==> src/rtl/dcache_mem_bridge.sv <==
// Bridge between a write-through data cache and a single-outstanding memory port.
// Stores are posted into a small buffer; loads wait for older stores to the same word.
module dcache_mem_bridge #(
   parameter int DEPTH = 4
) (
   input  logic                       clk,
   input  logic                       rst,
   input  logic                       up_req_i,
   input  logic                       up_we_i,
   input  logic [31:0]                up_addr_i,
   input  logic [3:0]                 up_be_i,
   input  logic [31:0]                up_wdata_i,
   output logic                       up_gnt_o,
   output logic                       up_rvalid_o,
   output logic [31:0]                up_rdata_o,
   output logic                       mem_req_o,
   output logic                       mem_we_o,
   output logic [31:0]                mem_addr_o,
   output logic [3:0]                 mem_be_o,
   output logic [31:0]                mem_wdata_o,
   input  logic                       mem_gnt_i,
   input  logic                       mem_rvalid_i,
   input  logic [31:0]                mem_rdata_i,
   output logic [$clog2(DEPTH+1)-1:0] sb_count_o,
   output logic                       sb_empty_o
);

   localparam int PW = $clog2(DEPTH);
   localparam int CW = $clog2(DEPTH+1);

   typedef enum logic [1:0] {IDLE, ST_REQ, LD_REQ, WAIT_RESP} state_t;

   state_t          state_q, state_d;
   logic [PW-1:0]   wr_ptr_q, wr_ptr_d;
   logic [PW-1:0]   rd_ptr_q, rd_ptr_d;
   logic [CW-1:0]   count_q, count_d;
   logic            ld_pend_q, ld_pend_d;
   logic [31:0]     ld_addr_q, ld_addr_d;
   logic [3:0]      ld_be_q, ld_be_d;
   logic            op_ld_q, op_ld_d;
   logic            rvalid_q, rvalid_d;
   logic [31:0]     rdata_q, rdata_d;

   logic [31:0]     fifo_addr_q  [DEPTH];
   logic [3:0]      fifo_be_q    [DEPTH];
   logic [31:0]     fifo_wdata_q [DEPTH];

   logic            push, pop, hazard;
   logic [PW-1:0]   off;

   // Entry i is valid when its distance from the head is below the count.
   always_comb begin
      hazard = 1'b0;
      off    = '0;
      for (int i = 0; i < DEPTH; i++) begin
         off = PW'(i) - rd_ptr_q;
         if ((CW'(off) < count_q) && (fifo_addr_q[i][31:2] == ld_addr_q[31:2]))
            hazard = 1'b1;
      end
   end

   always_comb begin
      state_d     = state_q;
      wr_ptr_d    = wr_ptr_q;
      rd_ptr_d    = rd_ptr_q;
      ld_pend_d   = ld_pend_q;
      ld_addr_d   = ld_addr_q;
      ld_be_d     = ld_be_q;
      op_ld_d     = op_ld_q;
      rvalid_d    = 1'b0;
      rdata_d     = '0;
      push        = 1'b0;
      pop         = 1'b0;
      up_gnt_o    = 1'b0;
      mem_req_o   = 1'b0;
      mem_we_o    = 1'b0;
      mem_addr_o  = '0;
      mem_be_o    = '0;
      mem_wdata_o = '0;

      if (!rst && up_req_i && !ld_pend_q)
         up_gnt_o = up_we_i ? (count_q < CW'(DEPTH)) : 1'b1;

      if (up_gnt_o) begin
         if (up_we_i) begin
            push     = 1'b1;
            rvalid_d = 1'b1;
         end else begin
            ld_pend_d = 1'b1;
            ld_addr_d = up_addr_i;
            ld_be_d   = up_be_i;
         end
      end

      case (state_q)
         IDLE: begin
            if (ld_pend_q && !hazard)
               state_d = LD_REQ;
            else if (count_q != '0)
               state_d = ST_REQ;
         end
         ST_REQ: begin
            mem_req_o   = 1'b1;
            mem_we_o    = 1'b1;
            mem_addr_o  = fifo_addr_q[rd_ptr_q];
            mem_be_o    = fifo_be_q[rd_ptr_q];
            mem_wdata_o = fifo_wdata_q[rd_ptr_q];
            if (mem_gnt_i) begin
               state_d = WAIT_RESP;
               op_ld_d = 1'b0;
            end
         end
         LD_REQ: begin
            mem_req_o  = 1'b1;
            mem_addr_o = ld_addr_q;
            mem_be_o   = ld_be_q;
            if (mem_gnt_i) begin
               state_d = WAIT_RESP;
               op_ld_d = 1'b1;
            end
         end
         WAIT_RESP: begin
            if (mem_rvalid_i) begin
               state_d = IDLE;
               if (op_ld_q) begin
                  rvalid_d  = 1'b1;
                  rdata_d   = mem_rdata_i;
                  ld_pend_d = 1'b0;
               end else begin
                  pop = 1'b1;
               end
            end
         end
         default: state_d = IDLE;
      endcase

      if (push) wr_ptr_d = wr_ptr_q + PW'(1);
      if (pop)  rd_ptr_d = rd_ptr_q + PW'(1);
      count_d = count_q + CW'(push) - CW'(pop);
   end

   always_ff @(posedge clk) begin
      if (rst) begin
         state_q   <= IDLE;
         wr_ptr_q  <= '0;
         rd_ptr_q  <= '0;
         count_q   <= '0;
         ld_pend_q <= 1'b0;
         ld_addr_q <= '0;
         ld_be_q   <= '0;
         op_ld_q   <= 1'b0;
         rvalid_q  <= 1'b0;
         rdata_q   <= '0;
      end else begin
         state_q   <= state_d;
         wr_ptr_q  <= wr_ptr_d;
         rd_ptr_q  <= rd_ptr_d;
         count_q   <= count_d;
         ld_pend_q <= ld_pend_d;
         ld_addr_q <= ld_addr_d;
         ld_be_q   <= ld_be_d;
         op_ld_q   <= op_ld_d;
         rvalid_q  <= rvalid_d;
         rdata_q   <= rdata_d;
      end
   end

   // Buffer storage needs no reset; validity is carried by the pointers and count.
   always_ff @(posedge clk) begin
      if (push) begin
         fifo_addr_q[wr_ptr_q]  <= up_addr_i;
         fifo_be_q[wr_ptr_q]    <= up_be_i;
         fifo_wdata_q[wr_ptr_q] <= up_wdata_i;
      end
   end

   assign up_rvalid_o = rvalid_q;
   assign up_rdata_o  = rdata_q;
   assign sb_count_o  = count_q;
   assign sb_empty_o  = (count_q == '0);

endmodule
==> config.mk <==
export PLATFORM = ihp-sg13g2
export DESIGN_NAME = dcache_mem_bridge
export DESIGN_NICKNAME = d
export VERILOG_FILES = /design/src/rtl/dcache_mem_bridge.sv
export SDC_FILE = /design/constraint.sdc
export NUM_CORES = 1
export LEC_CHECK = 0
export ABC_AREA = 1
export BUFFER_PORTS_ARGS = -buffer_cell sg13g2_buf_2
export CORE_UTILIZATION = 35
export DETAILED_ROUTE_END_ITERATION = 7
export GPL_ROUTABILITY_DRIVEN = 0
export PLACE_DENSITY = 0.65
export SLEW_MARGIN = 20
export SYNTH_ARGS = -nofsm -noshare
export SYNTH_HDL_FRONTEND = slang
export SYNTH_SLANG_ARGS = --single-unit
==> constraint.sdc <==
create_clock -name clk -period 1 [get_ports clk]
set_input_delay 0.1 -clock clk [delete_from_list [all_inputs] [get_ports clk]]
set_output_delay 0.1 -clock clk [all_outputs]
set_load 0.02 [all_outputs]
==> reports/summary.txt, run 1 <==
======================================================================================
Outcome                                                                   finished, violations left
Violated checks                                                           negative setup slack
Number of vias per cell                                                           5.45
Worst setup slack after layout                                               -0.404 ns
Top cell type's share of synthesized area                                        0.519
Number of levels the H-tree was split into                                           3
Hold crit path type                                                          in -> reg
GRT Total Usage                                                                 0.0891
Grt peak-use layer                                                              Metal2
Number of iterations in the first detailed-routing pass                              5
CP most frequent cell                                                     sg13g2_nand2_1
Area of the core                                                             94500 um2
Arrival time worst endpoint                                                    1.55 ns
Placed wire-length estimate                                                   62900 um
Max incr delay on CP                                                           0.29 ns
PD cells                                                                    838 nW/um2
TritonCTS clock tree                                                              done
Slew margin rel.                                                                 0.893
Cell count after synthesis                                                        2143
Die extent in y                                                                 344 um
Pin count of the biggest net entering global routing                                 9
Synth area leaders                                                        sg13g2_dfrbpq_1, sg13g2_o21ai_1, sg13g2_a21oi_1
Portion of the post-synthesis area used by sequential elements                   0.519
Residual overflow from global routing                                                0
Most numerous cell in the Yosys netlist                                   sg13g2_o21ai_1
Ports                                                                              214
Diodes inserted                                                                      0
Avg WL per Cell                                                                26.8 um
Number of port buffers                                                             213
Antenna violations before repair                                                     0
CP max FO                                                                            7
Critical Path End Type                                                       flip-flop
Primary FF master, synth                                                  sg13g2_dfrbpq_1
Top cell type by total area after synthesis                               sg13g2_dfrbpq_1
Family of cells with the greatest summed delay on the critical path       simple AND/OR/NAND/NOR gates
Total DRC errors in the routed layout                                                0
Worst Setup Start Kind                                                       flip-flop
Avg Synthesized Cell Area                                                     15.6 um2
Number of well taps                                                                  0
Vias after detailed routing                                                      17500
Number of distinct library cells after synthesis                                    28
Metal3 routing resource usage after global routing                               0.136
Clock insertion delay at the later pin of the skew report                      0.29 ns
Max VDD drop                                                                   52.2 mV
Power consumption                                                             44100 uW
Global-route Metal4 utilization                                                0.00221
Detail Route Antenna Nets                                                            0
CTS clk-pin slew, worst paths                                                  0.03 ns
Worst Clk Skew                                                               0.0101 ns
Layout cell share with drive strength beyond 1                                   0.289
Library cell contributing the largest single delay on the critical path   sg13g2_dfrbpq_1
Leak pwr                                                                       3.18 uW
Crit-path cells                                                           xnor2_1, nand2_1, nor2_1, nand2_1, nor2_1, nand2_1, nor2b_2, nor2_2, nand2_2, nand2_2, nand2_2, nand2_1, a21oi_1
Detailed router's first-iteration violation count                                  953
Clk buf depth                                                                        3
GRT Metal2 Usage                                                                 0.226
Number of maximum-capacitance violations                                             0
Leading cell types by count after synthesis                               sg13g2_o21ai_1, sg13g2_dfrbpq_1, sg13g2_nand2_1, sg13g2_a21oi_1, sg13g2_inv_1
WP buf/inv                                                                           0
Global-route wire length before repair                                       124000 um
Die X-Extent                                                                    344 um
Die area                                                                    118000 um2
Final Hold Vio Count                                                                 0
Pins Over Slew Limit                                                                 0
Setup repair after global routing missed its margin                               true
Number of instances in the placed design                                          3032
Worst Max-Slew Pin Slew                                                       0.269 ns
Hold Slack                                                                   0.0448 ns
CP required                                                                    1.15 ns
# rows                                                                              81
Post-layout min period                                                         1.40 ns
Pins over their fanout limit                                                         0
Effective utilization at floorplan                                               0.354
Worst Path Class, Setup                                                     reg -> reg
Total Routed Length                                                           85800 um
Period Utilization, post-route                                                    1.40
Number of warning messages in the yosys log                                          1
Final nets                                                                        3308
Clock Root Buffer                                                         sg13g2_buf_16
Total clock buffers created by CTS                                                  54
Filler-free cell count of the finished design                                     3204
Layout overhead on the synthesized area                                          57.4%
Max Clock Freq                                                                 712 MHz
Finish-stage setup viols                                                           421
Vias in the first global route                                                   17100
Combined area of all synthesized cells                                       33400 um2
Post-synthesis sequential element count                                            354
Sink Count                                                                         354
======================================================================================
## cell type report
cell class / count / area (um2)
fill: 4837 / 41900
inverter: 226 / 1280
timing repair buffer: 820 / 15000
multi-input combinational: 1392 / 13800
sequential: 354 / 17400
tie: 354 / 2570
clock buffer: 58 / 2630
## repair_timing
action,in CTS,in global routing
gates cloned,0,0
hold endpoints to repair,32,0
setup buffers,43,62
hold buffers,32,0
setup endpoints to repair,401,426
pin swaps,99,104
resized for setup,390,343
## stage by stage
| stage | util | area, um2 | TNS, ns | setup WS, ns |
|---|---|---|---|---|
| after floorplan | - | 36900 | -26.60 | -0.121 |
| after global placement | 0.441 | 41700 | -70.90 | -0.484 |
| after detailed placement | 0.442 | 41700 | -79.74 | -0.476 |
| after CTS | 0.522 | 49300 | -87.20 | -0.425 |
| after global routing | 0.557 | 52600 | -138.00 | -0.511 |
| final | 0.557 | 52600 | -91.71 | -0.404 |
## path summary, 6_finish.rpt
path | startpoint | to | slack, ns | cells past startpoint
max | ld_addr_q[26] | state_q[1] | -0.40 | 13
min | mem_gnt_i | op_ld_q | 0.04 | 3
max reg2reg | ld_addr_q[26] | state_q[1] | -0.40 | 13
min reg2reg | fifo_wdata_q[1][14] | fifo_wdata_q[1][14] | 0.28 | 2
## sequential cells by signal, summed over array words and instances (netlist names), named ones only
register,flops
sb_count_o,3
fifo_be_q,16
wr_ptr_q,2
ld_addr_q,32
fifo_addr_q,128
up_rdata_o,32
state_q,2
rd_ptr_q,2
fifo_wdata_q,128
up_rvalid_o,1
ld_be_q,4
ld_pend_q,1
op_ld_q,1
## kinds of logic after synthesis
family	count (synthesis)	share of synthesized area
flip-flops	354	0.519
AND/OR/NAND/NOR	643	0.152
other	1	0.000217
buffers and inverters	396	0.107
AO/OA/AOI/OAI	634	0.172
XOR/XNOR	115	0.0499
## placed cells by master, fill, tap and decap left out, drive strengths merged
cell         instances
and2                 2
xor2                23
nor3                11
nand3b               1
dlygate4sd3         32
nand3               76
nand4                1
buf                846
nand2b              65
nand2              306
dfrbpq             354
tiehi              354
a21oi              247
nor2               144
inv                226
nor2b               37
xnor2               92
o21ai              387
## layer usage
metal	share of wire	routed length, um
Metal5	0.00014	12
Metal2	0.55	47000
Metal3	0.41	35400
Metal4	0.039	3360
## tightest hold or removal path, cell delays in order
cell            delay [ns]
sg13g2_buf_2          0.07
sg13g2_nand2_1        0.05
sg13g2_a21oi_1        0.07
## report_power, final
part	switching [uW]	internal, uW
combinational	4420	4620
sequential	744	21400
clock	4440	8430
total	9610	34500
Note: power is estimated with default switching activity, not from simulation.
==> run 2: changes to the inputs <==
- BUFFER_PORTS_ARGS: -buffer_cell sg13g2_buf_2 -> -buffer_cell sg13g2_buf_4
==> run 2 against run 1 <==
  * The flow still finishes with violations (negative setup slack)
  * Highest routed layer unchanged
  * Clock-buffer cell count is the same
  * Sequential power is essentially flat
  * Sequential share of layout area shrank 0.58 points
  * Maximum frequency shrank 4.6%
  * Register-to-register slack is essentially flat
  * Critical path depth shrank 4
  * Utilization grew 1.1 points
  * Largest power group unchanged
  * Critical endpoint is now mem_addr_o[22]
  * Total power grew 0.51%
==> reports/summary.txt, run 2 (synthesized netlist as in run 1, its figures left out) <==
============================================================================
Total Routed Length                                                 84400 um   was 85800 um
Post-route Metal2 wirelength                                        45400 um   was 47000 um
Worst Setup Start Kind                                             flip-flop   unchanged
Worst Path Class, Setup                                           reg -> out   was reg -> reg
Slew margin rel.                                                       0.892   was 0.893
Most frequent cells in the layout                               sg13g2_o21ai_1, sg13g2_tiehi, sg13g2_dfrbpq_1   unchanged
Most common library cell in the layout ignoring fill and taps   sg13g2_o21ai_1   unchanged
Pins over their fanout limit                                               0   unchanged
Dpl cell area                                                      43100 um2   was 41700 um2
Max Clock Freq                                                       680 MHz   was 712 MHz
Pins Over Slew Limit                                                       0   unchanged
# rows                                                                    81   unchanged
Number of well taps                                                        0   unchanged
Ports                                                                    214   unchanged
Leak pwr                                                             3.13 uW   was 3.18 uW
Number of instances in the placed design                                3035   was 3032
Number of levels the H-tree was split into                                 3   unchanged
Vias in the first global route                                         17200   was 17100
Layout cell share with drive strength beyond 1                         0.288   was 0.289
Multi-input logic area                                             13700 um2   was 13800 um2
CP required                                                          0.90 ns   was 1.15 ns
Registers with the most flip-flops                              fifo_addr_q (128), fifo_wdata_q (128)   unchanged
Detail Route Antenna Nets                                                  0   unchanged
Period Utilization, post-route                                          1.47   was 1.40
Final non-filler cell area                                         53700 um2   was 52600 um2
Worst Max-Slew Pin Slew                                             0.271 ns   was 0.269 ns
Final Hold Vio Count                                                       0   unchanged
CTS clk-pin slew, worst paths                                        0.02 ns   was 0.03 ns
Pin count of the biggest net entering global routing                       9   unchanged
CP max FO                                                                  8   was 7
Detailed router's first-iteration violation count                        946   was 953
Critical Path End Type                                          primary output   was flip-flop
Clock insertion delay at the later pin of the skew report            0.29 ns   about the same
Filler Cell Count                                                       4773   was 4837
Diodes inserted                                                            0   unchanged
Number of port buffers                                                   213   unchanged
Global-route wire length before repair                             123000 um   was 124000 um
Arrival time worst endpoint                                          1.37 ns   was 1.55 ns
Avg WL per Cell                                                      26.2 um   was 26.8 um
TritonCTS clock tree                                                    done   unchanged
Clock Root Buffer                                               sg13g2_buf_16   unchanged
Die X-Extent                                                          344 um   unchanged
Hold crit path type                                                in -> reg   unchanged
Vias after detailed routing                                            17400   was 17500
Die extent in y                                                       344 um   unchanged
Filler-free cell count of the finished design                           3218   was 3204
Worst Clk Skew                                                    0.00723 ns   was 0.0101 ns
Setup TNS                                                          -80.58 ns   was -91.71 ns
Area of the core                                                   94500 um2   unchanged
Setup repair after global routing missed its margin                     true   unchanged
Total DRC errors in the routed layout                                      0   unchanged
Total clock buffers created by CTS                                        54   unchanged
Number of vias per cell                                                 5.40   was 5.45
Antenna violations before repair                                           0   unchanged
Layout overhead on the synthesized area                                60.5%   was 57.4%
Violated checks                                                 negative setup slack   unchanged
Placed wire-length estimate                                         62600 um   was 62900 um
Finish-stage setup viols                                                 383   was 421
PD cells                                                          826 nW/um2   was 838 nW/um2
Outcome                                                         finished, violations left   unchanged
Post-layout min period                                               1.47 ns   was 1.40 ns
Number of maximum-capacitance violations                                   0   unchanged
Max VDD drop                                                         16.2 mV   was 52.2 mV
Effective utilization at floorplan                                     0.354   unchanged
GRT Total Usage                                                       0.0893   was 0.0891
Residual overflow from global routing                                      0   unchanged
Sink Count                                                               354   unchanged
Number of iterations in the first detailed-routing pass                    5   unchanged
Metal3 routed wirelength                                            36000 um   was 35400 um
Clk buf depth                                                              3   unchanged
Final nets                                                              3322   was 3308
Worst setup slack after layout                                     -0.471 ns   was -0.404 ns
Register cell area after layout                                    17400 um2   about the same
Die area                                                          118000 um2   unchanged
Wire length on Metal4                                                2990 um   was 3360 um
Hold Slack                                                         0.0552 ns   was 0.0448 ns
============================================================================
-- run 2: cell count changes in the layout (fill, tap and decap cells not counted), sizes merged --
| cell | delta |
|---|---|
| dlygate4sd3 | +3 |
| buf | +11 |
-- run 2: per-layer routing --
metal,part of all wire,global-route usage
Metal2,0.54,0.224
Metal3,0.43,0.139
Metal4,0.035,0.00150
Metal5,0.000012,0
-- run 2: timing repair --
item / 4_1_cts / 5_1_grt
endpoints found under the hold margin: 36 / 0
gates cloned: 0 / 0
hold buffers: 35 / 0
gates resized for setup: 433 / 264
setup endpoints to repair: 412 / 415
setup buffers: 56 / 52
pin swaps: 64 / 82
-- run 2: area by class of cell --
class	count	share of cell area
Clock buffer	58	0.0490
Inverter	226	0.0241
Multi-Input combinational cell	1392	0.256
Sequential cell	354	0.324
Tie cell	354	0.0479
Timing Repair Buffer	834	0.299
-- run 2: critical path, stage by stage, from the launching register on --
cell             delay (ns)
sg13g2_dfrbpq_2        0.19
sg13g2_buf_8           0.09
sg13g2_buf_4           0.11
sg13g2_buf_16          0.09
sg13g2_buf_8           0.08
sg13g2_a21oi_1         0.06
sg13g2_o21ai_1         0.05
sg13g2_nand3_1         0.10
sg13g2_o21ai_1         0.14
sg13g2_buf_4           0.19
-- run 2: worst paths after layout --
kind / startpoint / end / slack, ns / cells after the start
worst max-delay path: flip-flop / mem_addr_o[22] / -0.47 / 9
worst min-delay path: up_wdata_i[17] / fifo_wdata_q[3][17] / 0.06 / 3
worst max register to register: ld_addr_q[24] / state_q[1] / -0.40 / 14
worst min register to register: fifo_be_q[1][3] / fifo_be_q[1][3] / 0.29 / 2
-- run 2: stage by stage --
stage / total power (uW) / setup WS, ns / util
floorplan: 26100 / -0.121 / -
global placement: 29400 / -0.378 / 0.455
detailed placement: 29500 / -0.386 / 0.456
CTS: 43800 / -0.444 / 0.543
global route: 45900 / -0.594 / 0.568
finish: 44300 / -0.471 / 0.568
-- run 2: power by group --
part	total [uW]	internal, uW	switching, uW
combinational	9260	4890	4370
sequential	22200	21400	757
clock	12900	8430	4430
total	44300	34800	9550
==> run 3: changes to the inputs <==
- BUFFER_PORTS_ARGS: -buffer_cell sg13g2_buf_4 -> default
- CORE_UTILIZATION: 35 -> 55
- DONT_BUFFER_PORTS: default -> 1
- PLACE_DENSITY: 0.65 -> 0.86
==> run 3 against run 2 <==
  * The flow still finishes with violations (negative setup slack)
  * Sequential share of layout area rose by 1.7 points
  * Largest cell class unchanged
  * Non-clock buffer count fell by 148
  * Combinational power grew 9%
  * Utilization grew 29 points
  * Final area is 4.9% lower
  * First-iteration DRC count rose to 3.6 times the previous value
  * Cell count is 4.6% lower
  * Sequential power about the same
  * Clock-buffer cell count stayed put
  * Highest routed layer unchanged
==> reports/summary.txt, run 3 (synthesized netlist as in run 1, its figures left out) <==
======================================================================================
Outcome                                                                   finished, violations left   unchanged
Violated checks                                                           negative setup slack   unchanged
CP most frequent cell                                                     sg13g2_nand2_1
Worst r2r src                                                             ld_addr_q[26]   was ld_addr_q[24]
Family of cells with the greatest summed delay on the critical path       simple AND/OR/NAND/NOR gates   was buffers and inverters
Number of levels the H-tree was split into                                           3   unchanged
Startpoint of the worst setup timing path                                 ld_addr_q[26]
Clock Root Buffer                                                         sg13g2_buf_8   was sg13g2_buf_16
Vias after detailed routing                                                      22800   was 17400
Avg WL per Cell                                                                43.7 um   was 26.2 um
Max VDD drop                                                                   41.2 mV   was 16.2 mV
Worst Max-Slew Pin Slew                                                       0.337 ns   was 0.271 ns
GRT Total Usage                                                                  0.178   was 0.0893
Number of iterations in the first detailed-routing pass                              5   unchanged
Worst Clk Skew                                                               0.0167 ns   was 0.00723 ns
Registers with the most flip-flops                                        fifo_addr_q (128), fifo_wdata_q (128)   unchanged
CP required                                                                    1.17 ns   was 0.90 ns
WP buf/inv                                                                           1   was 5
Number of vias per cell                                                           7.42   was 5.40
Effective utilization at floorplan                                               0.561   was 0.354
PD cells                                                                    884 nW/um2   was 826 nW/um2
Pins Over Slew Limit                                                                 0   unchanged
Die X-Extent                                                                    282 um   was 344 um
Power consumption                                                             45100 uW   was 44300 uW
Total Routed Length                                                          134000 um   was 84400 um
Critical Path End Type                                                       flip-flop   was primary output
Vias in the first global route                                                   19800   was 17200
Global-route wire length before repair                                       162000 um   was 123000 um
Die area                                                                     79300 um2   was 118000 um2
Clock insertion delay at the later pin of the skew report                      0.33 ns   was 0.29 ns
Total clock buffers created by CTS                                                  54   unchanged
Detail Route Antenna Nets                                                            0   unchanged
Max Clock Freq                                                                 566 MHz   was 680 MHz
Final Hold Vio Count                                                                 0   unchanged
Residual overflow from global routing                                                0   unchanged
Clk buf depth                                                                        3   unchanged
TritonCTS clock tree                                                              done   unchanged
Slew margin rel.                                                                 0.865   was 0.892
Worst Path Class, Setup                                                     reg -> reg   was reg -> out
Number of well taps                                                                  0   unchanged
Layout overhead on the synthesized area                                          52.6%   was 60.5%
Total DRC errors in the routed layout                                                0   unchanged
Arrival time worst endpoint                                                    1.94 ns   was 1.37 ns
Sink Count                                                                         354   unchanged
Max incr delay on CP                                                           0.24 ns   was 0.19 ns
Most frequent cells in the layout                                         sg13g2_o21ai_1, sg13g2_tiehi, sg13g2_dfrbpq_1   unchanged
Period Utilization, post-route                                                    1.77   was 1.47
Worst setup slack after layout                                               -0.766 ns   was -0.471 ns
Library cell contributing the largest single delay on the critical path   sg13g2_dfrbpq_2   unchanged
# rows                                                                              64   was 81
Die extent in y                                                                 282 um   was 344 um
Number of maximum-capacitance violations                                             0   unchanged
Layout cell share with drive strength beyond 1                                   0.252   was 0.288
Worst Setup Start Kind                                                       flip-flop   unchanged
Number of port buffers                                                               0   was 213
Leak pwr                                                                       1.23 uW   was 3.13 uW
Placed wire-length estimate                                                   60500 um   was 62600 um
Most common library cell in the layout ignoring fill and taps             sg13g2_o21ai_1   unchanged
Crit-path cells                                                           buf_1, xnor2_1, nand2_1, nor2_1, nand2_1, nor2_1, nand2_1, nand2_1, nor2_2, nand2_2, nand2_2, nand3_1, nor2b_1   was buf_8, buf_4, buf_16, buf_8, a21oi_1, o21ai_1, nand3_1, o21ai_1, buf_4
Pins over their fanout limit                                                         0   unchanged
Pin count of the biggest net entering global routing                                 9   unchanged
CP max FO                                                                            6   was 8
CTS clk-pin slew, worst paths                                                  0.03 ns   was 0.02 ns
Final nets                                                                        3174   was 3322
Antenna violations before repair                                                     1   was 0
Diodes inserted                                                                      0   unchanged
Post-layout min period                                                         1.77 ns   was 1.47 ns
Finish-stage setup viols                                                           425   was 383
Filler Cell Count                                                                 1297   was 4773
Beginning of the worst hold path                                          up_addr_i[4]   was up_wdata_i[17]
Ports                                                                              214   unchanged
Setup repair after global routing missed its margin                               true   unchanged
Detailed router's first-iteration violation count                                 3451   was 946
Hold crit path type                                                          in -> reg   unchanged
Area of the core                                                             59600 um2   was 94500 um2
Setup TNS                                                                   -140.74 ns   was -80.58 ns
======================================================================================
-- run 3: cell types whose count changed in the layout (fill, tap and decap cells not counted), sizes merged --
cell         delta
buf           -213
dlygate4sd3    +65
-- run 3: where the power goes --
part	internal (uW)	total [uW]	switching, uW
Clock	7750	12500	4710
Sequential	21400	22500	1110
Combinational	4340	10100	5740
Total	33500	45100	11600
-- run 3: area by class of cell --
type | instances | area, um2 | area share
flip-flops and latches | 354 | 17400 | 0.341
multi-input cells | 1392 | 14000 | 0.274
repair buffers | 686 | 13400 | 0.262
tie cells | 354 | 2570 | 0.0504
clock buffers | 58 | 2430 | 0.0477
inverters | 226 | 1280 | 0.0252
-- run 3: what timing repair did --
| action | in CTS | in global routing |
|---|---|---|
| endpoints found under the setup margin | 409 | 425 |
| hold endpoints to repair | 324 | 0 |
| gates resized for setup | 436 | 290 |
| pin swaps | 80 | 115 |
| hold buffers | 100 | 0 |
| setup buffers | 56 | 57 |
-- run 3: per-layer routing --
metal   track usage  vias up  wire, um
Metal1            -     8710         -
Metal2        0.458    10800     56200
Metal4       0.0478      191     28200
Metal5     0.000602        -      1050
Metal3        0.234     3068     48700
-- run 3: final timing paths --
check | cells past startpoint | endpoint | slack (ns)
setup reg to reg | 13 | state_q[0] | -0.77
hold reg to reg | 2 | fifo_wdata_q[1][17] | 0.29
hold / removal | 2 | fifo_addr_q[3][4] | 0.03
setup / recovery | 13 | state_q[0] | -0.77
-- run 3: metrics by stage --
stage / hold slack (ns) / worst slack [ns] / util / instance area (um2) / cells
2_1_floorplan: 0.190 / -0.121 / - / 36900 / 2496
3_3_place_gp: 0.165 / -0.347 / 0.668 / 39800 / 2826
3_5_place_dp: 0.167 / -0.351 / 0.668 / 39800 / 2826
4_1_cts: 0.000553 / -0.385 / 0.815 / 48500 / 3039
5_1_grt: 0.0173 / -0.826 / 0.857 / 51000 / 3070
6_report: 0.0348 / -0.766 / 0.857 / 51000 / 3070
-- run 3: worst register-to-register path, delay by kind of cell (launching register included) --
kind	cells	stage delay, ns
DFF	1	0.24
and+or+nand+nor	11	1.12
buffers and inverters	1	0.11
xor gates and xnor gates	1	0.17
